<file path="src/rtl/wb_stage.sv">
// ============================================================================
// Module   : wb_stage
// Purpose  : Write-back stage of the single-issue MIPS core. It holds the
//            MEM/WB pipeline register (with hold and flush), decodes the
//            destination register, selects the write-back data, and drives
//            the only write port of the general register file. It also
//            exposes the in-flight write for operand bypass, keeps a count
//            of retired entries, and flags undecodable instructions.
// Ports    : clk, reset          - clock, synchronous active-high reset
//            in_valid/in_ready   - upstream handshake (in_ready = !wb_hold)
//            in_pc/instr/alu/dm  - instruction payload from the memory stage
//            wb_hold, flush      - stall / discard controls
//            grf_*               - register-file write port and write trace
//            fwd_*               - bypass view of the pending write
//            illegal, retired    - retire-side status
// Revision : 1.0 - initial release
// ============================================================================
`default_nettype none

module wb_stage (
  input  logic        clk,
  input  logic        reset,
  input  logic        in_valid,
  output logic        in_ready,
  input  logic [31:0] in_pc,
  input  logic [31:0] in_instr,
  input  logic [31:0] in_alu,
  input  logic [31:0] in_dm,
  input  logic        wb_hold,
  input  logic        flush,
  output logic        grf_we,
  output logic [4:0]  grf_waddr,
  output logic [31:0] grf_wdata,
  output logic [31:0] grf_wpc,
  output logic        fwd_valid,
  output logic [4:0]  fwd_addr,
  output logic [31:0] fwd_data,
  output logic        illegal,
  output logic [31:0] retired
);

  localparam logic [4:0] c_RA = 5'd31;

  logic        r_valid;
  logic [31:0] r_pc;
  logic [31:0] r_instr;
  logic [31:0] r_alu;
  logic [31:0] r_dm;
  logic [31:0] r_retired;
  logic        r_illegal;

  logic        w_writes;
  logic [4:0]  w_addr;
  logic [31:0] w_data;
  logic        w_undecodable;
  logic        w_vw;
  logic        w_retire;

  // An entry retires on the first edge where it is neither stalled nor
  // discarded.
  assign w_retire = r_valid && !wb_hold && !flush;

  always_ff @(posedge clk) begin
    if (reset) begin
      r_valid   <= 1'b0;
      r_pc      <= '0;
      r_instr   <= '0;
      r_alu     <= '0;
      r_dm      <= '0;
      r_retired <= '0;
      r_illegal <= 1'b0;
    end else begin
      r_illegal <= 1'b0;
      if (w_retire) begin
        r_retired <= r_retired + 32'd1;
        r_illegal <= w_undecodable;
      end
      if (flush) begin
        // Data registers are left as-is; only the valid bit matters.
        r_valid <= 1'b0;
      end else if (!wb_hold) begin
        r_valid <= in_valid;
        if (in_valid) begin
          r_pc    <= in_pc;
          r_instr <= in_instr;
          r_alu   <= in_alu;
          r_dm    <= in_dm;
        end
      end
    end
  end

  // Destination / data decode from the registered instruction word.
  always_comb begin
    w_writes      = 1'b0;
    w_addr        = 5'd0;
    w_data        = 32'd0;
    w_undecodable = 1'b0;
    case (r_instr[31:26])
      6'b000000: begin
        if (r_instr != 32'd0) begin
          case (r_instr[5:0])
            6'b100001, 6'b100011: begin
              w_writes = 1'b1;
              w_addr   = r_instr[15:11];
              w_data   = r_alu;
            end
            6'b001000: ;
            default:   w_undecodable = 1'b1;
          endcase
        end
      end
      6'b001101, 6'b001111: begin
        w_writes = 1'b1;
        w_addr   = r_instr[20:16];
        w_data   = r_alu;
      end
      6'b100011: begin
        w_writes = 1'b1;
        w_addr   = r_instr[20:16];
        w_data   = r_dm;
      end
      6'b101011, 6'b000100: ;
      6'b000011: begin
        w_writes = 1'b1;
        w_addr   = c_RA;
        w_data   = r_pc + 32'd4;
      end
      default: w_undecodable = 1'b1;
    endcase
  end

  assign w_vw      = r_valid && w_writes;
  assign grf_waddr = w_vw ? w_addr : 5'd0;
  assign grf_wdata = w_vw ? w_data : 32'd0;
  assign grf_wpc   = w_vw ? r_pc   : 32'd0;

  // Bypass ignores wb_hold so stalled consumers still see the pending value;
  // writes to $0 are never issued nor forwarded.
  assign fwd_valid = w_vw && (w_addr != 5'd0);
  assign fwd_addr  = grf_waddr;
  assign fwd_data  = grf_wdata;
  assign grf_we    = fwd_valid && !wb_hold;

  assign in_ready  = !wb_hold;
  assign illegal   = r_illegal;
  assign retired   = r_retired;

endmodule

`default_nettype wire
</file>
<file path="config.mk">
export PLATFORM = ihp-sg13g2
export DESIGN_NAME = wb_stage
export DESIGN_NICKNAME = d
export VERILOG_FILES = /design/src/rtl/wb_stage.sv
export SDC_FILE = /design/constraint.sdc
export NUM_CORES = 1
export LEC_CHECK = 0
export BUFFER_PORTS_ARGS = -buffer_cell sg13g2_buf_2
export CORE_UTILIZATION = 35
export DETAILED_ROUTE_END_ITERATION = 8
export PLACE_DENSITY_LB_ADDON = 0.12
export SYNTH_ARGS = -nofsm -noshare
export SYNTH_HDL_FRONTEND = slang
export SYNTH_SLANG_ARGS = --single-unit
</file>
<file path="constraint.sdc">
create_clock -name clk -period 1.6 [get_ports clk]
set_clock_uncertainty 0.1 [all_clocks]
set_input_delay 0.32 -clock clk [delete_from_list [all_inputs] [get_ports clk]]
set_output_delay 0.32 -clock clk [all_outputs]
set_load 0.1 [all_outputs]
</file>
---- Yosys cells after proc, flatten, opt, wreduce, memory -nomap -nowiden ----
Index checks and enable logic that the tools add are counted.
storage, ports and cells
  input port bits ......................... 133
  output and inout port bits .............. 142
  word-level logic and storage cells ...... 55
  register bits ........................... 162
operators by class
  reduce and logical (&&, ||, !) cells .... 19
  bitwise logic cells ..................... 3
  equality and inequality tests ........... 9
  muxes and demuxes ....................... 15
  add/subtract/negate cells ............... 2
operator list
  kind                                                             count
  32-bit two-way mux                                               4
  32-bit case mux with 4 select lines                              1
  32-bit by 1-bit adder with 32-bit output, second input constant  1
  32-bit by 3-bit adder with 32-bit output, second input constant  1
  32-bit nonzero test                                              1
  6-bit == test, second input constant                             4
  6-bit by 4-bit == test with 1-bit output, second input constant  3
  5-bit two-way mux                                                3
  5-bit case mux with 3 select lines                               1
  2-bit OR reduction                                               4
  6-bit by 2-bit == test with 1-bit output, second input constant  1
  6-bit by 3-bit == test with 1-bit output, second input constant  1
  6-bit zero test                                                  1
  3-bit OR reduction                                               2
  6-bit OR reduction                                               1
  1-bit logical AND                                                5
  5-bit nonzero test                                               1
  1-bit two-way mux                                                4
  1-bit case mux with 2 select lines                               2
  4-bit OR reduction                                               1
  1-bit NOT                                                        3
  3-bit AND reduction                                              1
  1-bit zero test                                                  2

---- Depth between registers and ports, before layout ----
Gate-level depths: netlist of run 1.
  depth in word-level cells ............... 8
  mapped depth ............................ 10
  gate-level depth less buffers ........... 5

---- Worst setup path after synthesis of run 1 ----
OpenSTA, ideal clock, no wires.
  path kind ............................... register to output
  start point ............................. register r_instr[29]
  end point ............................... output grf_waddr[2]
  cell stages (with the launch flop) ...... 7
  data required time ...................... 1.180 ns
  data arrival time ....................... 2.016 ns
  slack ................................... -0.836 ns
  buffers on the path ..................... 2
  cells stage by stage .................... dfrbpq_1 -> buf_8 -> or4_1 -> nor4_2 -> a22oi_1 -> a21oi_1 -> buf_1
between the ends
  cells in the longest elaborated chain, start to end .. 5
  elaborated cells between the ends (all ways) .. 14
  those cells by class .................... eq/ne: 4; mux: 5; reduce/logical: 5
ends and longest elaborated chain
  what                                                     RTL line  RTL
  start: declaration                                       46        logic [31:0] r_instr;
  start signal: assignment                                 85        r_instr <= in_instr;
  32-bit nonzero test (tied with other cells)              101       if (r_instr != 32'd0) begin
  1-bit two-way mux or 4-bit OR reduction (tied branches)  --
  1-bit case mux with 2 select lines                       99        case (r_instr[31:26])
  1-bit logical AND                                        133       assign w_vw = r_valid && w_writes;
  5-bit two-way mux *                                      134       assign grf_waddr = w_vw ? w_addr : 5'd0;
  end: declaration                                         32        output logic [4:0] grf_waddr,
Mark *: on every way between the ends. The rest lies on a longest branch, timed or not.

---- Worst setup path after layout of run 1 ----
  start point ............................. register r_instr[29]
  end point ............................... output grf_wdata[0]
between the ends
  cells in the longest elaborated chain, start to end .. 5
  elaborated cells between the ends (all ways) .. 14
  those cells by class .................... eq/ne: 4; mux: 5; reduce/logical: 5
ends and longest elaborated chain
  what                                                     RTL line  RTL
  32-bit nonzero test (tied with other cells)              101
  1-bit two-way mux or 4-bit OR reduction (tied branches)  --
  1-bit case mux with 2 select lines                       99
  1-bit logical AND                                        133
  32-bit two-way mux *                                     135       assign grf_wdata = w_vw ? w_data : 32'd0;
  end: declaration                                         33        output logic [31:0] grf_wdata,
Marked as above.

==> results of run 1 <==
-- power groups by stage --
stage	Clock [mW]	Sequential (mW)	Combinational [mW]
finish	4.40	5.66	0.553
global route	4.66	5.66	0.616
CTS	4.46	5.66	0.538
detailed placement	0	5.71	0.490
global placement	0	5.70	0.484
floorplan	0	5.69	0.243
-- kinds of logic (layout without fill, tap and decap cells) --
logic type | count (synthesis) | after routing | share of synthesized area
AOI/OAI and AO/OA | 217 | 217 | 0.131
xor gates and xnor gates | 28 | 28 | 0.0238
buffers and inverters | 156 | 660 | 0.0823
DFF | 162 | 162 | 0.465
muxes | 30 | 30 | 0.0319
other | 1 | 162 | 0.000425
and+or+nand+nor | 543 | 543 | 0.266
-- worst paths after layout --
path / startpoint / to / slack (ns) / cells after the start
worst min register to register: r_dm[7]$_SDFFE_PP0P_ / r_dm[7]$_SDFFE_PP0P_ / 0.20 / 2
worst max register to register: retired[5]$_SDFFE_PP0P_ / retired[27]$_SDFFE_PP0P_ / 0.14 / 6
worst max-delay path: r_instr[29]$_SDFFE_PP0P_ / grf_wdata[0] / -0.56 / 10
worst min-delay path: in_instr[16] / r_instr[16]$_SDFFE_PP0P_ / 0.02 / 3
-- registers in the layout, indices dropped and copies added (netlist names) --
signal and count:
illegal 1, r_alu 32, r_dm 32, r_instr 32, r_pc 32, r_valid 1
retired 32
-- cell usage after synthesis --
cell | count | area [um2]
sg13g2_nand3_1 | 27 | 245
sg13g2_mux2_1 | 30 | 544
sg13g2_dfrbpq_1 | 162 | 7940
sg13g2_inv_1 | 7 | 38.1
sg13g2_and3_1 | 10 | 127
sg13g2_buf_8 | 6 | 142
sg13g2_nor4_2 | 2 | 43.5
sg13g2_xor2_1 | 16 | 232
sg13g2_nor3_1 | 9 | 81.6
sg13g2_nor2_2 | 6 | 65.3
sg13g2_xnor2_1 | 12 | 174
sg13g2_nand3b_1 | 4 | 50.8
sg13g2_nand2_1 | 305 | 2210
sg13g2_and4_1 | 15 | 218
sg13g2_a221oi_1 | 4 | 58.1
sg13g2_nand2b_1 | 15 | 136
sg13g2_a21oi_1 | 141 | 1280
sg13g2_nor2b_1 | 20 | 181
sg13g2_tiehi | 1 | 7.26
sg13g2_buf_2 | 7 | 63.5
sg13g2_buf_1 | 129 | 936
sg13g2_nor2_1 | 46 | 334
sg13g2_nor4_1 | 19 | 207
sg13g2_or2_1 | 6 | 54.4
sg13g2_a22oi_1 | 31 | 336
sg13g2_a21oi_2 | 35 | 508
sg13g2_o21ai_1 | 6 | 54.4
sg13g2_buf_16 | 4 | 181
sg13g2_and2_1 | 38 | 345
sg13g2_nand4_1 | 19 | 207
sg13g2_or4_1 | 2 | 29.0
sg13g2_buf_4 | 3 | 43.5
-- routing by layer --
layer | vias to the layer above | track usage | part of all wire
Metal4 | 0 | 0.00146 | 0.018
Metal2 | 4274 | 0.238 | 0.54
Metal5 | - | 0 | 0
Metal1 | 5090 | - | -
Metal3 | 145 | 0.155 | 0.44
-- area by class of cell --
cell class / instances / area share
clock buffers: 52 / 0.0524
inverters: 7 / 0.00131
repair buffers: 599 / 0.362
multi-input cells: 818 / 0.270
tie cells: 162 / 0.0403
clock inverters: 2 / 0.000374
flip-flops and latches: 162 / 0.274
-- worst max-delay path, cell delays in order, from the launching register on --
cell and delay (ns):
sg13g2_dfrbpq_2 0.19, sg13g2_buf_2 0.09, sg13g2_buf_2 0.08, sg13g2_nand3b_1 0.14, sg13g2_o21ai_1 0.08, sg13g2_a221oi_1 0.11
sg13g2_nand2b_2 0.15, sg13g2_buf_8 0.13, sg13g2_buf_8 0.10, sg13g2_a21oi_2 0.16, sg13g2_buf_16 0.14
-- timing repair --
| item | CTS | global route |
|---|---|---|
| resized for setup | 12 | 33 |
| hold buffers | 29 | 6 |
| endpoints found under the setup margin | 108 | 108 |
| endpoints found under the hold margin | 28 | 6 |
| cloned | 0 | 0 |
| pin swaps | 22 | 26 |
| setup buffers | 16 | 8 |
-- metrics by stage --
step | power (mW) | hold WS, ns | cell area, um2 | setup slack [ns]
finish | 10.6 | 0.0215 | 29100 | -0.563
global route | 10.9 | 0.00228 | 29100 | -0.732
CTS | 10.7 | 0.000102 | 28700 | -0.644
detailed placement | 6.20 | 0.190 | 26400 | -0.275
global placement | 6.19 | 0.188 | 26400 | -0.219
floorplan | 5.93 | 0.176 | 19000 | -0.545
==> results.cfg, run 1 <==
[run_status]
run_status = finished with violations
failed_checks = fanout limit, setup timing

[timing]
postLayoutSetupSlackWorst_ns = -0.563
timing_hold_violations_final = 0
fin_crit_ns = 2.16
fmax_mhz = 462
setup_viol_count_final = 108
timing.max_slew.rel_slack = 0.866
drv_slew = 0
slew_at_the_pin_with_the_worst_max_slew_slack_ns = 0.337
fin_crit_sh = 1.35
rsz_0062_raised_after_global_routing = yes
drv_fanout = 1
totalNegativeSetupSlack_ns = -54.27

[global_routing]
maximum_number_of_pins_on_one_net_before_global_route_repair = 17
number_of_global_route_vias_before_repair = 9956
grt_pass1_wl_mm = 71.9
grt_antenna_before_repair = 0
globalRoute.totalOverflow = 0
grt_use_total = 0.0966

[cells_and_area]
multi_input_comb_area_um2 = 7860
final_net_count = 1932
area_growth_syn_to_layout_pct = 70.7
final_core_utilization = 0.603
leading_cell_types_in_the_layout_fill_and_taps_excluded = 305 x sg13g2_nand2_1, 211 x sg13g2_buf_2, 167 x sg13g2_buf_1
nFillCells = 2509
ff_latch_area_um2 = 7970
instances_no_fill = 1802
n_antenna_cell = 0
final_layout_size_suffix_gt1_frac = 0.306
mostFrequentLayoutCell = sg13g2_nand2_1

[detailed_routing]
detail_route.wirelength_mm = 48.4
viasPerCell = 5.28
metal3WireLength_mm = 21.4
detail_route.wirelength.metal2_mm = 26.2
post-route-drc-count = 0
route.detailed.wl_per_inst_um = 26.9
metal4_wirelength_um = 860
ant_nets = 0
first_iteration_detailed_routing_drc_count = 425
num_vias = 9509
drt_pass1_iterations = 4

[synthesis]
synthesis_stage_register_bit_count = 162
ys_seq_area_frac = 0.465
ys.warnings.count = 1
yosysUniqueCellTypes = 32
postSynthCellCount = 1137
mappedNetlistArea_um2 = 17100
syn_area_per_cell_um2 = 15.0

[cts]
cts.sink_count = 162
cts.path.max_buffers = 3
cts_max_level = 5
tritoncts_clock_tree = built
cts_inserted_buffers = 49
clock_pin_slew_on_the_worst_setup_and_hold_paths_ns = 0.03
clk_root_buffer_cell = sg13g2_buf_8
clock_latency_ns = 0.38

[place]
place.port_buffers = 274
place.gp.congestion = 0.540
placed_cell_count = 1692
detailedPlacementHpwl_mm = 39.8

[floorplanning]
core_area_um2 = 48300
top_level_ports = 275
taps = 0
fp.dieArea_um2 = 65500
initial_core_util = 0.353
die_x_um = 256
fp.dieH_um = 256
num_rows = 58

[power_and_ir_drop]
internal_power_mw = 8.87
combPwrFrac = 0.052
p_sw_frac = 0.164
power_leakage_nw = 1520
ir_worst_vdd_mv = 6.96
clock_power_share = 0.415
power.net_switching_mw = 1.74
power_share_of_the_sequential_group = 0.533
pwr_cell_area_nw_per_um2 = 364

[worst_setup_path]
timing.setup.critical_path_class = reg2out
crit_path_start_kind = flop
timing.critical_path.arrival_ns = 1.74
worstPathRequired_ns = 1.18
setup.worst_path.end_class = output pin
crit_fanout = 7

[hold_path]
worst_min_path_class = in2reg

[run]
number_of_violations_of_the_max_capacitance_limit = 0
Power figures use the tool's default switching activity.
==> run 2: changes to the inputs <==
Settings changed: CTS_BUF_LIST from default to sg13g2_buf_8, HOLD_SLACK_MARGIN from default to 0.02.
==> results.cfg, run 2 (synthesis results as in run 1) <==
[worst_setup_path]
worstSetupStartpoint = r_instr[29]$_SDFFE_PP0P_
ff2ff_setup_slack_ns = 0.14
crit_path_start_kind = flop
timing.critical_path.arrival_ns = 1.67
setup.worst_path.end_class = output pin
crit_fanout = 8
timing.setup.critical_path_class = reg2out
reg_to_reg_endpoint = retired[27]$_SDFFE_PP0P_
critical_path.reg2reg.startpoint = retired[5]$_SDFFE_PP0P_
worstRegToRegCells = 6
crit_end = fwd_data[19]
worstPathRequired_ns = 1.18

[cells_and_area]
mostFrequentLayoutCell = sg13g2_nand2_1
leading_cell_types_in_the_layout_fill_and_taps_excluded = 304 x sg13g2_nand2_1, 208 x sg13g2_buf_2, 166 x sg13g2_buf_1
final_net_count = 1897
final_core_utilization = 0.584
area_growth_syn_to_layout_pct = 65.3
n_antenna_cell = 0
final_layout_size_suffix_gt1_frac = 0.311
instances_no_fill = 1767
nFillCells = 2575
final_cell_area_um2 = 28200

[timing]
timing.max_slew.rel_slack = 0.865
fmax_mhz = 478
rsz_0062_raised_after_global_routing = yes
setup_viol_count_final = 108
drv_slew = 0
fin_crit_sh = 1.31
drv_fanout = 1
totalNegativeSetupSlack_ns = -46.28
postLayoutSetupSlackWorst_ns = -0.493
timing_hold_violations_final = 0
fin_crit_ns = 2.09
slew_at_the_pin_with_the_worst_max_slew_slack_ns = 0.339
hold_ws_ns = 0.0822

[power_and_ir_drop]
power_leakage_nw = 1560
pwr_cell_area_nw_per_um2 = 343
report.power.total_mw = 9.69
ir_worst_vdd_mv = 7.62

[floorplanning]
top_level_ports = 275
fp.dieH_um = 256
fp.dieArea_um2 = 65500
num_rows = 58
initial_core_util = 0.353
core_area_um2 = 48300
taps = 0
die_x_um = 256

[detailed_routing]
viasPerCell = 5.32
drt_pass1_iterations = 4
ant_nets = 0
detail_route.wirelength_mm = 48.1
post-route-drc-count = 0
num_vias = 9403
first_iteration_detailed_routing_drc_count = 410
route.detailed.wl_per_inst_um = 27.2

[cts]
holdBufCountCts = 0
tritoncts_clock_tree = built
cts.path.max_buffers = 3
cts_max_level = 5
clock_latency_ns = 0.30
clk_root_buffer_cell = sg13g2_buf_8
clock_pin_slew_on_the_worst_setup_and_hold_paths_ns = 0.03
cts_inserted_buffers = 49
cts.sink_count = 162

[global_routing]
maximum_number_of_pins_on_one_net_before_global_route_repair = 17
grt_antenna_before_repair = 0
grt_use_total = 0.0962
grt_pass1_wl_mm = 71.6
number_of_global_route_vias_before_repair = 9876
globalRoute.totalOverflow = 0

[place]
placement.setup.worst_slack_ns = -0.275
place.port_buffers = 274
placed_cell_count = 1692
detailedPlacementHpwl_mm = 39.8
detailed_place.area_um2 = 26400
place.gp.congestion = 0.540

[run]
number_of_violations_of_the_max_capacitance_limit = 0

[run_status]
failed_checks = fanout limit, setup timing
run_status = finished with violations

[hold_path]
worst_min_path_class = in2reg
## run 2: cell types whose count changed in the layout (fill, tap and decap cells not counted), sizes merged
cell,change
buf,-3
dlygate4sd3,-35
inv,+3
## run 2: layer usage
layer / global-route usage / share of wire / wire [um] / vias up
Metal2: 0.236 / 0.53 / 25700 / 4234
Metal1: - / - / - / 5010
Metal5: 0 / 0 / 0 / -
Metal4: 0.00139 / 0.022 / 1050 / 0
Metal3: 0.155 / 0.44 / 21400 / 159
## run 2: area by class of cell
cell class,instances,area [um2],area share
Tie cell,162,1180,0.0417
Timing Repair Buffer,564,9990,0.354
Inverter,7,38.1,0.00135
Clock buffer,49,1160,0.0410
Sequential cell,162,7970,0.283
Clock inverter,5,27.2,0.000965
Multi-Input combinational cell,818,7860,0.278
## run 2: report_power, final
part           internal [mW]  total, mW  switching [mW]
clock                   2.25       3.53            1.28
sequential              5.62       5.66          0.0428
combinational          0.219      0.500           0.281
## run 2: timing repair
item                       in CTS  in global routing
hold endpoints to repair        0                  0
setup buffers                  14                  7
setup endpoints to repair     108                108
resized for setup              18                 21
pin swaps                      25                 18
## run 2: worst min path at each step
stage / cells past startpoint / endpoint / startpoint
after floorplan: 2 / r_instr[2]$_SDFFE_PP0P_ / r_instr[2]$_SDFFE_PP0P_
after global placement: 2 / r_dm[15]$_SDFFE_PP0P_ / r_dm[15]$_SDFFE_PP0P_
after detailed placement: 2 / r_dm[7]$_SDFFE_PP0P_ / r_dm[7]$_SDFFE_PP0P_
after CTS: 3 / r_instr[17]$_SDFFE_PP0P_ / in_instr[17]
after global routing: 3 / r_instr[22]$_SDFFE_PP0P_ / in_instr[22]
final: 3 / r_instr[17]$_SDFFE_PP0P_ / in_instr[17]
## run 2: worst max-delay path, cell delays in order (launching register included)
cell and delay (ns):
sg13g2_dfrbpq_2 0.19, sg13g2_or4_1 0.23, sg13g2_nor4_2 0.09, sg13g2_buf_2 0.12, sg13g2_or2_1 0.11, sg13g2_buf_8 0.11, sg13g2_buf_8 0.08, sg13g2_a22oi_1 0.09
sg13g2_a21oi_2 0.20, sg13g2_buf_16 0.14
==> run 3: changes to the inputs <==
Settings changed: TNS_END_PERCENT from default to 1.
==> results.cfg, run 3 (synthesis results as in run 1) <==
[detailed_routing]
ant_nets = 0
drt_pass1_iterations = 5
detail_route.wirelength_mm = 47.7
route.detailed.wl_per_inst_um = 27.1
first_iteration_detailed_routing_drc_count = 523
post-route-drc-count = 0
viasPerCell = 5.35
num_vias = 9419

[cells_and_area]
final_net_count = 1893
leading_cell_types_in_the_layout_fill_and_taps_excluded = 301 x sg13g2_nand2_1, 216 x sg13g2_buf_2, 162 x sg13g2_tiehi
mostFrequentLayoutCell = sg13g2_nand2_1
n_antenna_cell = 0
nFillCells = 2594
final_core_utilization = 0.581
area_growth_syn_to_layout_pct = 64.5
instances_no_fill = 1760
final_layout_size_suffix_gt1_frac = 0.311

[cts]
clock_latency_ns = 0.30
cts_inserted_buffers = 49
tritoncts_clock_tree = built
clk_root_buffer_cell = sg13g2_buf_8
cts_max_level = 5
cts.sink_count = 162
cts.path.max_buffers = 3
clock_pin_slew_on_the_worst_setup_and_hold_paths_ns = 0.03

[run_status]
run_status = finished with violations
failed_checks = fanout limit, setup timing

[run]
number_of_violations_of_the_max_capacitance_limit = 0

[worst_setup_path]
worstSetupStartpoint = r_instr[28]$_SDFFE_PP0P_
critical_path.reg2reg.startpoint = retired[0]$_SDFFE_PP0P_
timing.critical_path.arrival_ns = 1.73
setup.worst_path.end_class = output pin
crit_fanout = 8
timing.setup.critical_path_class = reg2out
worstPathRequired_ns = 1.18
crit_path_start_kind = flop

[timing]
timing.max_slew.rel_slack = 0.861
rsz_0062_raised_after_global_routing = yes
slew_at_the_pin_with_the_worst_max_slew_slack_ns = 0.349
postLayoutSetupSlackWorst_ns = -0.545
timing_hold_violations_final = 0
drv_fanout = 1
setup_viol_count_final = 108
fin_crit_ns = 2.15
fin_crit_sh = 1.34
drv_slew = 0
fmax_mhz = 466
hold_ws_ns = 0.0820

[floorplanning]
initial_core_util = 0.353
core_area_um2 = 48300
fp.dieArea_um2 = 65500
taps = 0
num_rows = 58
top_level_ports = 275
die_x_um = 256
fp.dieH_um = 256

[global_routing]
grt_use_total = 0.0960
maximum_number_of_pins_on_one_net_before_global_route_repair = 17
grt_antenna_before_repair = 0
globalRoute.totalOverflow = 0
grt_pass1_wl_mm = 71.6
number_of_global_route_vias_before_repair = 10000

[place]
detailedPlacementHpwl_mm = 39.5
place.port_buffers = 274
placement.setup.worst_slack_ns = -0.292
place.gp.congestion = 0.534
placed_cell_count = 1696

[hold_path]
worst_min_path_class = in2reg
timing.hold.worst.start = in_instr[12]

[power_and_ir_drop]
pwr_cell_area_nw_per_um2 = 345
ir_worst_vdd_mv = 9.43
report.power.total_mw = 9.70
power_leakage_nw = 1560
==> run 3: cell count changes in the layout (fill, tap and decap cells not counted), moves of 5 or more <==
cell,delta
sg13g2_buf_1,-10
sg13g2_buf_16,-5
sg13g2_buf_2,+8
sg13g2_buf_8,+5
sg13g2_dfrbpq_1,+17
sg13g2_dfrbpq_2,-17
==> run 3: worst max-delay path, stage by stage (launching register included) <==
cell             delay [ns]
sg13g2_dfrbpq_2        0.18
sg13g2_or4_1           0.22
sg13g2_nor4_2          0.25
sg13g2_a221oi_1        0.10
sg13g2_nand2b_2        0.15
sg13g2_buf_8           0.12
sg13g2_buf_8           0.10
sg13g2_a21oi_2         0.16
sg13g2_buf_16          0.14
==> run 3: power breakdown <==
part / switching, mW / internal [mW] / total (mW)
sequential: 0.0392 / 5.61 / 5.65
combinational: 0.286 / 0.224 / 0.510
clock: 1.29 / 2.24 / 3.53
total: 1.61 / 8.08 / 9.70
==> run 3: worst paths after layout <==
path,cells after the start,slack (ns),to
hold / removal,3,0.08,r_instr[12]$_SDFFE_PP0P_
setup / recovery,8,-0.55,fwd_data[3]
setup reg to reg,6,0.16,retired[17]$_SDFFE_PP0P_
hold reg to reg,2,0.20,r_instr[8]$_SDFFE_PP0P_
==> run 3: stage by stage <==
step / TNS, ns / area, um2
finish: -52.77 / 28100
global route: -64.52 / 28100
CTS: -53.12 / 28000
detailed placement: -20.00 / 26500
global placement: -16.88 / 26500
floorplan: -43.06 / 18800
==> run 3: area by class of cell <==
| cell class | count | area (um2) | share of cell area |
|---|---|---|---|
| inverter | 7 | 38.1 | 0.00136 |
| clock inverter | 2 | 10.9 | 0.000388 |
| timing repair buffer | 560 | 9850 | 0.351 |
| tie | 162 | 1180 | 0.0419 |
| sequential | 162 | 7940 | 0.283 |
| multi-input combinational | 818 | 7910 | 0.282 |
| clock buffer | 49 | 1160 | 0.0412 |
==> run 3: routing by layer <==
metal	wire length, um	global-route usage
Metal4	884	0.000530
Metal3	20900	0.152
Metal2	26000	0.240
Metal5	0	0
==> run 3: what timing repair did <==
action	in CTS	in global routing
hold endpoints to repair	0	0
setup buffers	11	2
hold buffers	0	0
pin swaps	26	15
endpoints found under the setup margin	108	109
resized for setup	53	9
cloned	0	0
